### src/rtl/ex_div_sequencer_if.sv
// ex_div_sequencer_if: execute-stage handshake between the pipeline and the
// RV32M divide sequencer.
//   master (pipeline): drives start, op, rs1, rs2, flush; observes stall,
//                      valid, result_sel, result.
//   slave  (divider) : the reverse.
// XLEN must match the XLEN of the ex_div_sequencer instance it connects to.
interface ex_div_sequencer_if #(
  parameter int unsigned XLEN = 32
);
  logic            start;       // divide instruction present in EX
  logic [1:0]      op;          // 00 DIV, 01 DIVU, 10 REM, 11 REMU
  logic [XLEN-1:0] rs1;         // dividend
  logic [XLEN-1:0] rs2;         // divisor
  logic            flush;       // synchronous abort
  logic            stall;       // freeze IF/ID/EX registers
  logic            valid;       // result valid this cycle
  logic            result_sel;  // EX result mux: 0 = ALU, 1 = divider
  logic [XLEN-1:0] result;      // quotient or remainder

  modport master (
    output start, op, rs1, rs2, flush,
    input  stall, valid, result_sel, result
  );

  modport slave (
    input  start, op, rs1, rs2, flush,
    output stall, valid, result_sel, result
  );
endinterface

### src/rtl/ex_div_sequencer.sv
// ex_div_sequencer: multi-cycle controller and radix-2 restoring datapath for
// RV32M DIV/DIVU/REM/REMU in the execute stage. One operation at a time; the
// pipeline is stalled while the XLEN iterations run, then the result is
// presented for exactly one cycle with result_sel steering the EX result mux.
//
// Ports:
//   clk      rising-edge clock
//   reset_n  asynchronous active-low reset (drops the operation in flight)
//   bus      ex_div_sequencer_if.slave: start/op/rs1/rs2/flush in,
//            stall/valid/result_sel/result out
//
// Build option:
//   EX_DIV_FAST_PATH_EN  when defined, a divisor of magnitude 1 and a dividend
//                        magnitude smaller than the divisor magnitude finish in
//                        one edge. Results are identical either way.
module ex_div_sequencer #(
  parameter int unsigned XLEN = 32
) (
  input logic               clk,
  input logic               reset_n,
  ex_div_sequencer_if.slave bus
);

  localparam int unsigned     CntW    = $clog2(XLEN);
  localparam logic [CntW-1:0] CntLast = CntW'(XLEN - 1);
  localparam logic [XLEN-1:0] MinInt  = {1'b1, {(XLEN-1){1'b0}}};

  typedef enum logic [1:0] {StIdle, StCalc, StFix, StDone} state_e;

  state_e          state_q;
  logic [CntW-1:0] cnt_q;
  logic [XLEN:0]   rem_q;      // one extra bit so the subtract borrow is visible
  logic [XLEN-1:0] quo_q;
  logic [XLEN-1:0] div_q;
  logic [XLEN-1:0] result_q;
  logic            rem_sel_q;  // 1: REM/REMU, 0: DIV/DIVU
  logic            neg_quo_q;
  logic            neg_rem_q;
  logic            valid_q;

  // Operand decode for the accepting cycle
  logic            signed_op, a_neg, b_neg;
  logic [XLEN-1:0] a_abs, b_abs;
  logic            div_zero, overflow, fast_unit, fast_small, special;
  logic [XLEN-1:0] sp_quo, sp_rem, sp_val;
  // Iteration step
  logic [XLEN+1:0] rem_shift, diff;
  logic            borrow;
  // Sign correction
  logic [XLEN-1:0] fix_raw, fix_val;
  logic            fix_neg;

  always_comb begin
    signed_op = ~bus.op[0];
    a_neg     = signed_op & bus.rs1[XLEN-1];
    b_neg     = signed_op & bus.rs2[XLEN-1];
    // -MinInt wraps to MinInt, which read unsigned is 2^(XLEN-1)
    a_abs     = a_neg ? -bus.rs1 : bus.rs1;
    b_abs     = b_neg ? -bus.rs2 : bus.rs2;
    div_zero  = (bus.rs2 == '0);
    overflow  = signed_op && (bus.rs1 == MinInt) && (bus.rs2 == '1);
`ifdef EX_DIV_FAST_PATH_EN
    fast_unit  = (b_abs == XLEN'(1));
    fast_small = (a_abs < b_abs);
`else
    fast_unit  = 1'b0;
    fast_small = 1'b0;
`endif
    special = div_zero | overflow | fast_unit | fast_small;

    // Priority matters: divide-by-zero and overflow override the fast cases
    if (div_zero) begin
      sp_quo = '1;
      sp_rem = bus.rs1;
    end else if (overflow) begin
      sp_quo = MinInt;
      sp_rem = '0;
    end else if (fast_unit) begin
      sp_quo = b_neg ? -bus.rs1 : bus.rs1;
      sp_rem = '0;
    end else begin
      sp_quo = '0;
      sp_rem = bus.rs1;
    end
    sp_val = bus.op[1] ? sp_rem : sp_quo;

    // rem_q never exceeds XLEN bits between steps, so its top bit is zero
    rem_shift = {rem_q, quo_q[XLEN-1]};
    diff      = rem_shift - {2'b00, div_q};
    borrow    = diff[XLEN+1];

    fix_raw = rem_sel_q ? rem_q[XLEN-1:0] : quo_q;
    fix_neg = rem_sel_q ? neg_rem_q : neg_quo_q;
    fix_val = fix_neg ? -fix_raw : fix_raw;
  end

  // Stall drops with flush (and under reset) so the pipeline can move on
  assign bus.stall = reset_n & ~bus.flush &
                     (((state_q == StIdle) & bus.start) |
                      (state_q == StCalc) | (state_q == StFix));

  // valid and result_sel are both high only in DONE
  assign bus.valid      = valid_q;
  assign bus.result_sel = valid_q;
  assign bus.result     = result_q;

  always_ff @(posedge clk or negedge reset_n) begin
    if (!reset_n) begin
      state_q   <= StIdle;
      cnt_q     <= '0;
      rem_q     <= '0;
      quo_q     <= '0;
      div_q     <= '0;
      result_q  <= '0;
      rem_sel_q <= 1'b0;
      neg_quo_q <= 1'b0;
      neg_rem_q <= 1'b0;
      valid_q   <= 1'b0;
    end else begin
      valid_q <= 1'b0;
      if (bus.flush) begin
        state_q <= StIdle;
      end else begin
        unique case (state_q)
          StIdle: begin
            if (bus.start) begin
              rem_sel_q <= bus.op[1];
              neg_quo_q <= a_neg ^ b_neg;
              neg_rem_q <= a_neg;
              if (special) begin
                result_q <= sp_val;
                valid_q  <= 1'b1;
                state_q  <= StDone;
              end else begin
                rem_q   <= '0;
                quo_q   <= a_abs;
                div_q   <= b_abs;
                cnt_q   <= '0;
                state_q <= StCalc;
              end
            end
          end
          StCalc: begin
            rem_q <= borrow ? rem_shift[XLEN:0] : diff[XLEN:0];
            quo_q <= {quo_q[XLEN-2:0], ~borrow};
            cnt_q <= cnt_q + CntW'(1);
            if (cnt_q == CntLast) begin
              state_q <= StFix;
            end
          end
          StFix: begin
            result_q <= fix_val;
            valid_q  <= 1'b1;
            state_q  <= StDone;
          end
          StDone: begin
            // start still reflects the same instruction here
            state_q <= StIdle;
          end
          default: state_q <= StIdle;
        endcase
      end
    end
  end

endmodule

### src/flat_wrapper.sv
// flat-port wrapper written by rule: the top's interface ports become plain ports
module ex_div_sequencer_flat 
#(
  parameter int unsigned XLEN = 32
)
  (clk, reset_n, bus_start, bus_op, bus_rs1, bus_rs2, bus_flush, bus_stall, bus_valid, bus_result_sel, bus_result);
  ex_div_sequencer_if #(.XLEN(XLEN)) bus_i ();
  input logic clk;
  input logic reset_n;
  input wire logic [$bits(bus_i.start)-1:0] bus_start;
  input wire logic [$bits(bus_i.op)-1:0] bus_op;
  input wire logic [$bits(bus_i.rs1)-1:0] bus_rs1;
  input wire logic [$bits(bus_i.rs2)-1:0] bus_rs2;
  input wire logic [$bits(bus_i.flush)-1:0] bus_flush;
  output wire logic [$bits(bus_i.stall)-1:0] bus_stall;
  output wire logic [$bits(bus_i.valid)-1:0] bus_valid;
  output wire logic [$bits(bus_i.result_sel)-1:0] bus_result_sel;
  output wire logic [$bits(bus_i.result)-1:0] bus_result;
  assign bus_i.start = bus_start;
  assign bus_i.op = bus_op;
  assign bus_i.rs1 = bus_rs1;
  assign bus_i.rs2 = bus_rs2;
  assign bus_i.flush = bus_flush;
  assign bus_stall = bus_i.stall;
  assign bus_valid = bus_i.valid;
  assign bus_result_sel = bus_i.result_sel;
  assign bus_result = bus_i.result;
  ex_div_sequencer #(.XLEN(XLEN)) u_core (.clk(clk), .reset_n(reset_n), .bus(bus_i));
endmodule
### config.mk
export PLATFORM = ihp-sg13g2
export DESIGN_NAME = ex_div_sequencer_flat
export DESIGN_NICKNAME = d
export VERILOG_FILES = /design/src/rtl/ex_div_sequencer_if.sv /design/src/rtl/ex_div_sequencer.sv /design/src/flat_wrapper.sv
export SDC_FILE = /design/constraint.sdc
export NUM_CORES = 1
export LEC_CHECK = 0
export ABC_AREA = 1
export BUFFER_PORTS_ARGS = -buffer_cell sg13g2_buf_2
export CAP_MARGIN = 0
export CORE_ASPECT_RATIO = 0.9
export CORE_MARGIN = 24
export CORE_UTILIZATION = 45
export DETAILED_ROUTE_END_ITERATION = 8
export PLACE_DENSITY = 0.63
export SYNTH_ARGS = -nofsm -noshare
export SYNTH_HDL_FRONTEND = slang
export SYNTH_SLANG_ARGS = --single-unit
### constraint.sdc
create_clock -name clk -period 4.5 [get_ports clk]
set_input_delay 0.9 -clock clk [delete_from_list [all_inputs] [get_ports clk]]
set_output_delay 0.9 -clock clk [all_outputs]
set_load 0.05 [all_outputs]
Word level (Yosys, flattened, before mapping)
Cells that the tools add are included.
{"block": "word_totals", "ff_bits": 140, "in_bits": 70, "output_inout_bits": 35, "elab_cells": 82}
{"block": "classes", "add_sub_neg": 5, "n_eq_ne": 11, "muxes": 32, "bitwise": 13, "n_reduce_logical": 11}
{"op": "two-way mux 32 bit", "count": 13}
{"op": "one-hot mux 32 bit (2 select lines)", "count": 2}
{"op": "two-way mux 33 bit", "count": 3}
{"op": "negator 32 bit", "count": 3}
{"op": "one-hot mux 33 bit (2 select lines)", "count": 1}
{"op": "== test 32 bit, second input constant", "count": 2}
{"op": "subtractor 34 x 32 -> 34 bit", "count": 1}
{"op": "zero test 32 bit", "count": 1}
{"op": "AND reduction 4 bit", "count": 3}
{"op": "two-way mux 5 bit", "count": 2}
{"op": "one-hot mux 5 bit (2 select lines)", "count": 1}
{"op": "two-way mux 2 bit", "count": 4}
{"op": "one-hot mux 2 bit (4 select lines)", "count": 1}
{"op": "!= test 3 bit, second input constant", "count": 2}
{"op": "adder 5 x 1 -> 5 bit, second input constant", "count": 1}
{"op": "bitwise AND 1 bit", "count": 5}
{"op": "== test 5 bit, second input constant", "count": 1}
{"op": "== test 2 bit, second input constant", "count": 2}
{"op": "two-way mux 1 bit", "count": 4}
{"op": "!= test 2 bit, second input constant", "count": 2}
{"op": "inverter 1 bit", "count": 4}
{"op": "nonzero test 2 bit", "count": 2}
{"op": "bitwise OR 1 bit", "count": 3}
{"op": "AND reduction 3 bit", "count": 1}
{"op": "7 further kinds", "count": 8}

Depth between registers and ports, before layout
Gate-level depths: netlist of run 1.
{"block": "logic_depth", "depth_word": 9, "mapped_depth": 40, "ltp_nobuf": 38}

Least setup slack after synthesis of run 1
Ideal clock, no wire load.
{"block": "synth_path", "path_kind": "input to register", "start": "in bus_rs2[2]", "end": "reg u_core.quo_q[22]", "setup_time_ps": 123, "arrival_time_ps": 3667, "required_time_ps": 4377, "slack_ps": 710, "cell_stages": 35, "n_path_buf": 2, "cell_sequence": "inv_1 > nand3_1 > or2_2 > nor2_2 > nand2b_1 > nor2_2 > nand3b_1 > nor2_1 > nand2b_1 > nor2_2 > nand3_1 > nor2_1 > nand2b_1 > nor2_1 > nand2b_1 > nor3_2 > nand2b_1 > nor2_1 > nand2b_2 > nor2_1 > inv_1 > nor2_1 > nand2b_1 > nor2_2 > nand2_1 > nor2_1 > nand2_1 > nor2_2 > nand2_1 > nand2_2 > nand2_2 > nand2_2 > buf_16 > buf_16 > mux2_2"}
{"element": "start, declared", "line_no": "flat_wrapper.sv:13", "source": "input wire logic [$bits(bus_i.rs2)-1:0] bus_rs2;"}
{"element": "end signal, assigned", "line_no": "ex_div_sequencer.sv:136", "source": "quo_q <= a_abs;"}
{"element": "end signal, assigned", "line_no": "ex_div_sequencer.sv:145", "source": "quo_q <= {quo_q[XLEN-2:0], ~borrow};"}
{"element": "end, declared", "line_no": "ex_div_sequencer.sv:33", "source": "logic [XLEN-1:0] quo_q;"}

Final worst setup path of run 1
{"block": "layout_path", "start": "in bus_rs2[0]", "end": "reg u_core.div_q[0]"}
{"block": "layout_between", "elab_chain_len": 5, "word_cells_on_any_way": 8, "cone_classes": "add/sub: 1; eq/ne: 1; mux: 1; bitwise: 2; reduce/logical: 3"}
{"element": "parallel branches: the longest is 5 deep, another holds negator 32 bit"}
{"element": "end signal, assigned", "line_no": "ex_div_sequencer.sv:137", "source": "div_q <= b_abs;"}
{"element": "end, declared", "line_no": "ex_div_sequencer.sv:34", "source": "logic [XLEN-1:0] div_q;"}
Parallel ways; which one is timed is not known.
A chain may end at the register's enable or synchronous reset.

==> results.md, run 1 <==
* Grt ovf at 0
* Hold Path Origin: u_core.bus.result[8]$_DFFE_PN0P_
* Setup Skew at 0.00685 ns
* Die width at 266 um
* Final setup vio count at 0
* Row count at 51
* XOR/XNOR Fraction of Synth Area at 5.78%
* CTS tree: built
* WHS Path Cells at 2
* Drt total wl at 41.8 mm
* Max FO, Critical Path at 6
* Peak VDD IR at 5.33 mV
* Antenna Nets Post-Route at 0
* Post-Syn Nets at 1,540
* Diode count at 0
* Die Y at 245 um
* Vias in the first global route at 10,477
* Cells after Synth at 1,470
* FF-to-FF End: u_core.bus.result[31]$_DFFE_PN0P_
* Total power at 5.97 mW
* Post-CTS Hold Buffers at 0
* Dominant cell type by area after synthesis: dfrbpq_1
* Port Buffers at 104
* Root Driver: buf_8
* Worst reg2reg startpoint: u_core.rem_sel_q$_DFFE_PN0P_
* CTS Buf Count at 49
* Iter 0 DRT Violations at 436
* RSZ-0062 raised after global routing: no
* CP top delay family: simple AND/OR/NAND/NOR gates
* Startpoint Class: input pin
* Max-fanout violation count at 1
* Core area at 0.0421 mm2
* Netlist cell types at 36
* Failing checks: fanout limit
* Max Slew Vio Count at 0
* Reg2Reg Setup Slack at 0.68 ns
* Worst path most repeated cell: nor2_2
* Tmin final at 4.09 ns
* Fillers at 2,533
* Initial antenna violation count at 0
* Io pins at 105
* Via count at 10,115
* Warnings from Yosys at 1
* Combinational family with the most area after synthesis: simple AND/OR/NAND/NOR gates
* Multiplexer area fraction after synthesis at 2.30%
* Layout Nets at 1,750
* Hold Fails Final Rpt at 0
* DP Wirelength at 33.9 mm
* Relative slew margins at 79.8%
* Tcrit/Tclk final at 90.8%
* Compound-cell area share of the yosys netlist at 18.9%
* Required @ worst endpoint at 4.74 ns
* CP Capture Type: flip-flop
* Total GRT Usage at 8.48%
* Tap cells at 0
* Initial Utilization at 45.9%
* Die area at 0.0652 mm2
* Simple-gate share of the synthesized area at 26.3%
* Worst-path clk slew at 0.03 ns
* # DRC at 0
* Area Growth Syn to Fin at 12.6%
* CP max-delay cell: or2_2
* Sequential fraction of the synthesis area at 35.5%
* Pleak at 1380 nW
* Max Freq at 245 MHz
* Post-Syn Area at 0.0193 mm2
* Status: finished with violations
* Via density at 5.99
* Global-route wire length before repair at 66.7 mm
* Pin count of the biggest net entering global routing at 17
* Drt pass-1 iters at 5
* Share of cells above drive strength 1 at 15.8%
* Hold/Removal Path Class: flip-flop to flip-flop
* Slew @ Worst Pin at 0.507 ns
* Commonest non-fill, non-tap cell in the layout: nand2_1
* Crit path buffers/inverters at 5
* CP arrival at 4.32 ns
* Maximum root-to-sink buffer count at 3
* Hold Path End: u_core.bus.result[8]$_DFFE_PN0P_
* Routed len/inst at 24.8 um
* Final core utilization at 51.7%
* H-tree Lvls at 5
* PwrDens at 274 mW/mm2
* Max cap viols at 0
* Crit path kind: input pin to flip-flop
* Slowest stage delay, CP at 0.18 ns
* Cells taking the most area after synthesis: dfrbpq_1 (35%), nand2_1 (9.4%), a21oi_1 (7.0%)
* Sink Count at 140
* RePlAce Congestion at 0.528
* Synth top area share at 35.5%
* Yosys reg bits at 140
* Average cell area after synthesis at 13.1 um2
* Most frequent cells in the layout: nand2_1 (251), inv_1 (164), nor2_1 (164)
* Worst reg-to-reg path cell count at 32
* Worst skew pair latency at 0.37 ns
[power breakdown]
part	total, mW	switching (mW)	internal [mW]
combinational	1.98	1.26	0.716
sequential	2.46	0.200	2.26
clock	1.53	0.471	1.06
[sequential cells by signal, summed over array words and instances, names as in the netlist]
register / cells
u_core.bus.result: 32
u_core.state_q: 2
u_core.rem_q: 33
u_core.div_q: 32
u_core.quo_q: 32
u_core.neg_quo_q: 1
u_core.cnt_q: 5
u_core.neg_rem_q: 1
u_core.rem_sel_q: 1
u_core.bus.result_sel: 1
[timing repair]
item                                    4_1_cts  5_1_grt
endpoints found under the hold margin         0        0
endpoints found under the setup margin        0      127
resized for setup                             0        6
setup buffers                                 0        4
[worst min-delay path: cells and delay by family (launching register included)]
family          cells  cell delay (ns)
flops               1             0.17
compound gates      1             0.04
simple gates        1             0.04
[stage by stage]
stage               cell area (um2)  setup slack [ns]  setup TNS, ns  hold slack, ns  cells
CTS                           21700             0.368              0           0.290   1686
detailed placement            20100           -0.0313        -0.0699           0.282   1625
floorplan                     19300             0.710              0           0.270   1470
global route                  21800            0.0139              0           0.309   1690
finish                        21800             0.414              0           0.288   1690
global placement              20100            0.0733              0           0.277   1625
[how the worst max path moves through the flow]
stage                from                                end  cells after the start
6_report       bus_rs2[0]        u_core.div_q[0]$_DFFE_PN0P_                     36
5_1_grt        bus_rs2[2]        u_core.cnt_q[3]$_DFFE_PN0P_                     38
4_1_cts        bus_rs2[2]  u_core.bus.result[23]$_DFFE_PN0P_                     36
3_5_place_dp   bus_rs2[2]  u_core.bus.result[23]$_DFFE_PN0P_                     36
3_3_place_gp   bus_rs2[2]   u_core.bus.result[4]$_DFFE_PN0P_                     35
2_1_floorplan  bus_rs2[2]       u_core.quo_q[22]$_DFFE_PN0P_                     35
[layout make-up]
cell class / count / area [um2] / share of cell area (%)
multi-input cells: 1091 / 10300 / 47.3
clock inverters: 12 / 65.3 / 0.300
flip-flops and latches: 140 / 6860 / 31.5
clock buffers: 49 / 1500 / 6.91
repair buffers: 239 / 2130 / 9.78
inverters: 159 / 904 / 4.15
[synth_stat cells]
cell type	n
nor2_2	18
nand4_1	7
nand2_2	16
inv_2	4
or2_1	1
mux2_2	5
xor2_1	28
o21ai_1	143
a221oi_1	16
a21o_1	10
buf_16	7
buf_4	13
and2_1	5
a21oi_1	149
nor3_2	5
nor2_1	167
a21oi_2	30
inv_8	2
nand2b_1	42
nor4_1	4
nand3_1	65
or2_2	2
xnor2_1	49
mux2_1	19
nand2b_2	1
inv_4	1
buf_8	20
buf_1	40
nor3_1	6
nand2_1	251
nor2b_1	16
and4_1	1
inv_1	152
nand3b_1	16
dfrbpq_1	140
a22oi_1	19
[logic make-up (layout without fill, tap and decap cells)]
family                    count (synthesis)  after routing
and+or+nand+nor                         623            623
AOI/OAI and AO/OA                       367            367
muxes                                    24             24
buffers and inverters                   239            459
xor gates and xnor gates                 77             77
DFF                                     140            140
[per-layer routing]
layer	track usage, %	share of wire (%)	vias up	wire [um]
Metal1	-	-	5352	-
Metal2	21.4	55	4600	23000
Metal3	13.5	43	161	18000
Metal4	0.0404	2.1	2	881
Metal5	0	0.0072	-	3
No activity file was read; power rests on OpenSTA's default activity.
==> run 2: changes to the inputs <==
- CORE_ASPECT_RATIO: 0.9 -> 0.7
==> run 2 against run 1 <==
Against the previous run:
- the flow still finishes with violations (fanout limit)
- via count shrank 0.54%
- first-iteration DRC count shrank 5.0%
- register-to-register slack lost 0.17 ns
- final area shrank 0.28%
- routed wire length shrank 0.15%
- critical path depth shrank 1
- non-clock buffer count grew 1
- worst setup slack gained 0.026 ns
- fmax grew 0.65%
- highest routed layer unchanged
==> results.md, run 2 (same netlist as run 1, synthesis figures left out) <==
* Status: finished with violations
* Failing checks: fanout limit
* Clock share of power at 25.8%
* Most frequent cells in the layout: nand2_1 (251), inv_1 (164), nor2_1 (164)
* Startpoint Class: input pin
* Diode count at 0
* CP Capture Type: flip-flop
* Slowest stage delay, CP at 0.16 ns
* Slew @ Worst Pin at 0.481 ns
* P_sw at 1.94 mW
* DP Area at 0.0201 mm2
* Area Growth Syn to Fin at 12.3%
* # DRC at 0
* Inst Count DP at 1,628
* Sw Share at 32.4%
* Crit path kind: input pin to flip-flop
* Share of cells above drive strength 1 at 15.5%
* Final hold slack at 0.290 ns
* CTS Buf Count at 49
* Pleak at 1390 nW
* Required @ worst endpoint at 4.75 ns
* Initial antenna violation count at 0
* PwrDens at 275 mW/mm2
* CP max-delay cell: mux2_1
* Routed len/inst at 24.7 um
* CP Capture Point: u_core.bus.result[18]$_DFFE_PN0P_
* Antenna Nets Post-Route at 0
* Worst path most repeated cell: nand2_2
* Max cap viols at 0
* Setup TNS at 0 ns
* Pint at 4.03 mW
* Via density at 5.95
* Hold Fails Final Rpt at 0
* DP Wirelength at 34.2 mm
* Die width at 296 um
* Die Y at 221 um
* Largest register FFs at 33
* Max-fanout violation count at 1
* Max Freq at 246 MHz
* Gate power share at 33.0%
* H-tree Lvls at 5
* Global-route wire length before repair at 65.9 mm
* Worst-path clk slew at 0.02 ns
* Hold/Removal Path Class: flip-flop to flip-flop
* CP startpoint: bus_rs1[0]
* DR top layer: Metal5
* Grt ovf at 0
* Fin cells at 1,691
* Setup Skew at 0.00999 ns
* Sink Count at 140
* RePlAce Congestion at 0.532
* Port Buffers at 104
* Max Slew Vio Count at 0
* Drt total wl at 41.8 mm
* Tcrit/Tclk final at 90.2%
* Worst skew pair latency at 0.37 ns
* Tap cells at 0
* Io pins at 105
* Max FO, Critical Path at 8
* Pin count of the biggest net entering global routing at 17
* Metal2 WL at 21.5 mm
* Worst reg-to-reg path cell count at 32
* Metal3 WL at 19.6 mm
* Core area at 0.0421 mm2
* Vias in the first global route at 10,390
* Worst reg2reg startpoint: u_core.rem_sel_q$_DFFE_PN0P_
* Cell area after layout at 0.0217 mm2
* CP arrival at 4.31 ns
* Hold Path Origin: u_core.bus.result[26]$_DFFE_PN0P_
* Drt pass-1 iters at 4
* Relative slew margins at 80.8%
* Tmin final at 4.06 ns
* FF-to-FF End: u_core.bus.result[31]$_DFFE_PN0P_
* Iter 0 DRT Violations at 414
* Via count at 10,060
* Reg2Reg Setup Slack at 0.51 ns
* Layout Nets at 1,751
* Total GRT Usage at 8.35%
* Maximum root-to-sink buffer count at 3
* Crit path depth at 35
* Crit path buffers/inverters at 6
* Final setup vio count at 0
* Post-CTS Hold Buffers at 0
* Initial Utilization at 45.9%
* Peak VDD IR at 11.6 mV
* Row count at 45
* Reg with most FFs: u_core.rem_q
* CTS tree: built
* Metal4 routed WL at 586 um
* Root Driver: buf_8
* CP top delay family: simple AND/OR/NAND/NOR gates
* Die area at 0.0655 mm2
* Seq pwr share at 41.2%
* Commonest non-fill, non-tap cell in the layout: nand2_1
==> run 2: cell types whose count changed in the layout (fill, tap and decap cells not counted) <==
cell / previous run / this run
buf_1: 108 / 114
buf_2: 117 / 116
buf_8: 42 / 38
==> run 2: final cells by class <==
class / instances / area, um2
Sequential cell: 140 / 6860
Clock inverter: 12 / 65.3
Fill cell: 2524 / 20400
Timing Repair Buffer: 240 / 2070
Clock buffer: 49 / 1500
Inverter: 159 / 904
Multi-Input combinational cell: 1091 / 10300
==> run 2: power by group through the flow <==
stage                     clock, mW  combinational [mW]  sequential, mW
after floorplan                   0                1.32            2.61
after global placement            0                1.93            2.47
after detailed placement          0                1.96            2.47
after CTS                      1.54                1.97            2.46
after global routing           1.61                2.18            2.50
final                          1.54                1.97            2.46
==> run 2: worst min-delay path, cell delays in order (launching register included) <==
cell and delay [ns]:
dfrbpq_1 0.17, nand2_1 0.04, o21ai_1 0.04
==> run 2: metal layers <==
layer / GRT usage, % / vias up
Metal5: 0 / -
Metal4: 0 / 11
Metal3: 14.4 / 138
Metal2: 19.6 / 4557
Metal1: - / 5354
==> run 2: per-stage QoR <==
step | setup WS [ns] | util [%] | total power [mW]
floorplan | 0.710 | - | 3.93
global placement | 0.122 | 47.7 | 4.39
detailed placement | 0.00574 | 47.7 | 4.43
CTS | 0.402 | 51.4 | 5.98
global route | -0.00997 | 51.5 | 6.29
finish | 0.440 | 51.5 | 5.97
==> run 2: worst min path at each step <==
| stage | slack [ns] | cells past startpoint | endpoint |
|---|---|---|---|
| after floorplan | 0.27 | 2 | u_core.rem_q[31]$_DFFE_PN0P_ |
| after global placement | 0.28 | 2 | u_core.bus.result[27]$_DFFE_PN0P_ |
| after detailed placement | 0.28 | 2 | u_core.bus.result[26]$_DFFE_PN0P_ |
| after CTS | 0.29 | 2 | u_core.bus.result[26]$_DFFE_PN0P_ |
| after global routing | 0.31 | 2 | u_core.bus.result[31]$_DFFE_PN0P_ |
| final | 0.29 | 2 | u_core.bus.result[26]$_DFFE_PN0P_ |
==> run 2: repair_timing <==
item | in CTS | in global routing
gates resized for setup | 0 | 7
setup buffers | 0 | 2
endpoints found under the setup margin | 0 | 106
==> run 3: changes to the inputs <==
- ABC_AREA: 1 -> default
- PLACE_DENSITY: 0.63 -> 0.65
- clock period: 4.5 -> 3.7 ns (I/O delays scaled with it)
==> run 3 against run 2 <==
Against the previous run:
- the run still ends with fanout limit unresolved
- die area rose by 3.2%
- count of clock-buffer cells in the layout did not move
- critical path type is now flip-flop to flip-flop
- utilization fell by 0.72 points
- register-to-register slack improved by 0.23 ns
==> results.md, run 3 <==
* CP startpoint: u_core.rem_q[19]$_DFFE_PN0P_
* Sink Count at 140
* Max-fanout violation count at 1
* Hold Fails Final Rpt at 0
* Die area at 0.0676 mm2
* Pleak at 1460 nW
* Hold/Removal Path Class: flip-flop to flip-flop
* DP Area at 0.0207 mm2
* Dominant cell type by area after synthesis: dfrbpq_1
* CP Capture Type: flip-flop
* Grt ovf at 0
* Cell area after layout at 0.0223 mm2
* Synth top area share at 34.1%
* Metal3 WL at 19.4 mm
* Most frequent cells in the layout: nand2_1 (193), o21ai_1 (183), dfrbpq_1 (140)
* Max Freq at 338 MHz
* # resized after CTS at 0
* Initial antenna violation count at 0
* Total GRT Usage at 8.47%
* Setup TNS at 0 ns
* Via count at 10,383
* Most common cell in the synthesized netlist: nand2_1
* Drt total wl at 44.1 mm
* Most used DFF post-synth: dfrbpq_1
* Netlist cell types at 34
* Vias in the first global route at 10,540
* Metal4 routed WL at 1.02 mm
* WHS Path Cells at 2
* Pin count of the biggest net entering global routing at 17
* Max cap viols at 0
* Root Driver: buf_8
* Relative slew margins at 82.6%
* RSZ-0062 raised after global routing: no
* Drt pass-1 iters at 4
* Tap cells at 0
* Hold Path Origin: u_core.bus.result[10]$_DFFE_PN0P_
* Die Y at 225 um
* Tmin final at 2.96 ns
* Tcrit/Tclk final at 79.9%
* Metal2 WL at 23.7 mm
* Peak VDD IR at 11.1 mV
* Row count at 46
* Clock share of power at 31.5%
* Global-route wire length before repair at 68.9 mm
* Post-CTS Setup Repair Bufs at 0
* Gate power share at 24.5%
* Final core utilization at 50.8%
* DP Wirelength at 35.8 mm
* Crit path kind: flip-flop to flip-flop
* Via density at 6.29
* Port Buffers at 104
* Fin cells at 1,652
* P_sw at 1.65 mW
* Slew @ Worst Pin at 0.436 ns
* CTS Buf Count at 49
* Max FO, Critical Path at 7
* Warnings from Yosys at 1
* Post-Syn Nets at 1,557
* Worst skew pair latency at 0.37 ns
* CP arrival at 3.20 ns
* Largest register FFs at 33
* Post-Syn Area at 0.0201 mm2
* Io pins at 105
* Average cell area after synthesis at 13.5 um2
* Pint at 4.28 mW
* Final setup vio count at 0
* Max Slew Vio Count at 0
* Post-CTS Hold Buffers at 0
* Worst-path clk slew at 0.02 ns
* Sequential fraction of the synthesis area at 34.1%
* Diode count at 0
* # DRC at 0
* Worst reg2reg startpoint: u_core.rem_q[19]$_DFFE_PN0P_
* Antenna Nets Post-Route at 0
* Maximum root-to-sink buffer count at 3
* H-tree Lvls at 5
* Cells after Synth at 1,487
* Reg2Reg Setup Slack at 0.74 ns
* RePlAce Congestion at 0.482
* Share of cells above drive strength 1 at 10.4%
* CTS tree: built
* Status: finished with violations
* Post-synth top cells: nand2_1 (193), o21ai_1 (183), dfrbpq_1 (140)
* Seq pwr share at 44.0%
* Reg with most FFs: u_core.rem_q
* Iter 0 DRT Violations at 484
* PwrDens at 266 mW/mm2
* Yosys reg bits at 140
* Commonest non-fill, non-tap cell in the layout: nand2_1
* Hold Path End: u_core.bus.result[10]$_DFFE_PN0P_
* Fillers at 2,611
* Die width at 301 um
* Initial Utilization at 45.8%
* Cells taking the most area after synthesis: dfrbpq_1 (34%), o21ai_1 (8.3%), nand2_1 (7.0%)
* Setup Skew at 0.00762 ns
* Required @ worst endpoint at 3.94 ns
* Core area at 0.0439 mm2
* Area Growth Syn to Fin at 11.0%
* Sw Share at 27.7%
* Failing checks: fanout limit
* FF-to-FF End: u_core.rem_q[9]$_DFFE_PN0P_
* Startpoint Class: flip-flop
* Routed len/inst at 26.7 um
* Layout Nets at 1,712
* Inst Count DP at 1,591
* Worst reg-to-reg path cell count at 14
-- run 3: changes by cell type in the layout (fill, tap and decap cells not counted), moves of 24 or more --
cell,delta
xnor2_1,+33
nor2_1,-33
xor2_1,+43
inv_1,-97
nand3_1,-43
nand2_1,-58
nor3_1,+39
o21ai_1,+40
a21oi_2,-28
nor2b_1,+24
-- run 3: cells by family after synthesis --
logic type             synth area share [%]
flip-flops                             34.1
XOR/XNOR                               11.1
AO/OA/AOI/OAI                          17.8
multiplexers                           3.34
buffers and inverters                  7.95
AND/OR/NAND/NOR                        25.7
-- run 3: worst max path at each step --
| stage | endpoint |
|---|---|
| 2_1_floorplan | u_core.bus.result[31]$_DFFE_PN0P_ |
| 3_3_place_gp | u_core.quo_q[24]$_DFFE_PN0P_ |
| 3_5_place_dp | u_core.quo_q[25]$_DFFE_PN0P_ |
| 4_1_cts | u_core.rem_q[9]$_DFFE_PN0P_ |
| 5_1_grt | u_core.rem_q[9]$_DFFE_PN0P_ |
| 6_report | u_core.rem_q[9]$_DFFE_PN0P_ |
-- run 3: cell type report --
class                   count  area, um2  share of cell area [%]
clock buffers              49       1500                    6.74
clock inverters            12       65.3                   0.293
inverters                  57        325                    1.46
multi-input cells        1160      11600                    52.2
flip-flops and latches    140       6860                    30.7
repair buffers            234       1910                    8.58
-- run 3: critical path, cell delays in order (launching register included) --
cell and delay [ns]:
dfrbpq_1 0.29, xor2_1 0.11, nor4_1 0.26, and3_1 0.25
and3_1 0.16, and4_1 0.16, nand3_1 0.09, a221oi_1 0.37
a21o_1 0.16, nand4_1 0.28, buf_1 0.22, buf_1 0.17
nor2b_1 0.12, xnor2_1 0.11, o21ai_1 0.08
-- run 3: metrics by stage --
| step | hold WS, ns | setup slack [ns] | power, mW |
|---|---|---|---|
| finish | 0.281 | 0.742 | 5.93 |
| global route | 0.294 | 0.446 | 6.20 |
| CTS | 0.283 | 0.772 | 5.93 |
| detailed placement | 0.276 | 0.475 | 4.06 |
| global placement | 0.273 | 0.559 | 4.02 |
| floorplan | 0.271 | 1.08 | 3.68 |
-- run 3: metal layers --
metal   track usage (%)  share of wire [%]  up-vias
Metal5                0             0.0045        -
Metal3             13.8                 44      196
Metal2             20.7                 54     4723
Metal4           0.0315                2.3        2
Metal1                -                  -     5462
-- run 3: power by group through the flow --
stage | logic [mW] | registers [mW] | clock network [mW]
finish | 1.45 | 2.61 | 1.87
CTS | 1.45 | 2.61 | 1.87
global route | 1.61 | 2.64 | 1.95
floorplan | 1.19 | 2.49 | 0
global placement | 1.40 | 2.62 | 0
detailed placement | 1.43 | 2.63 | 0
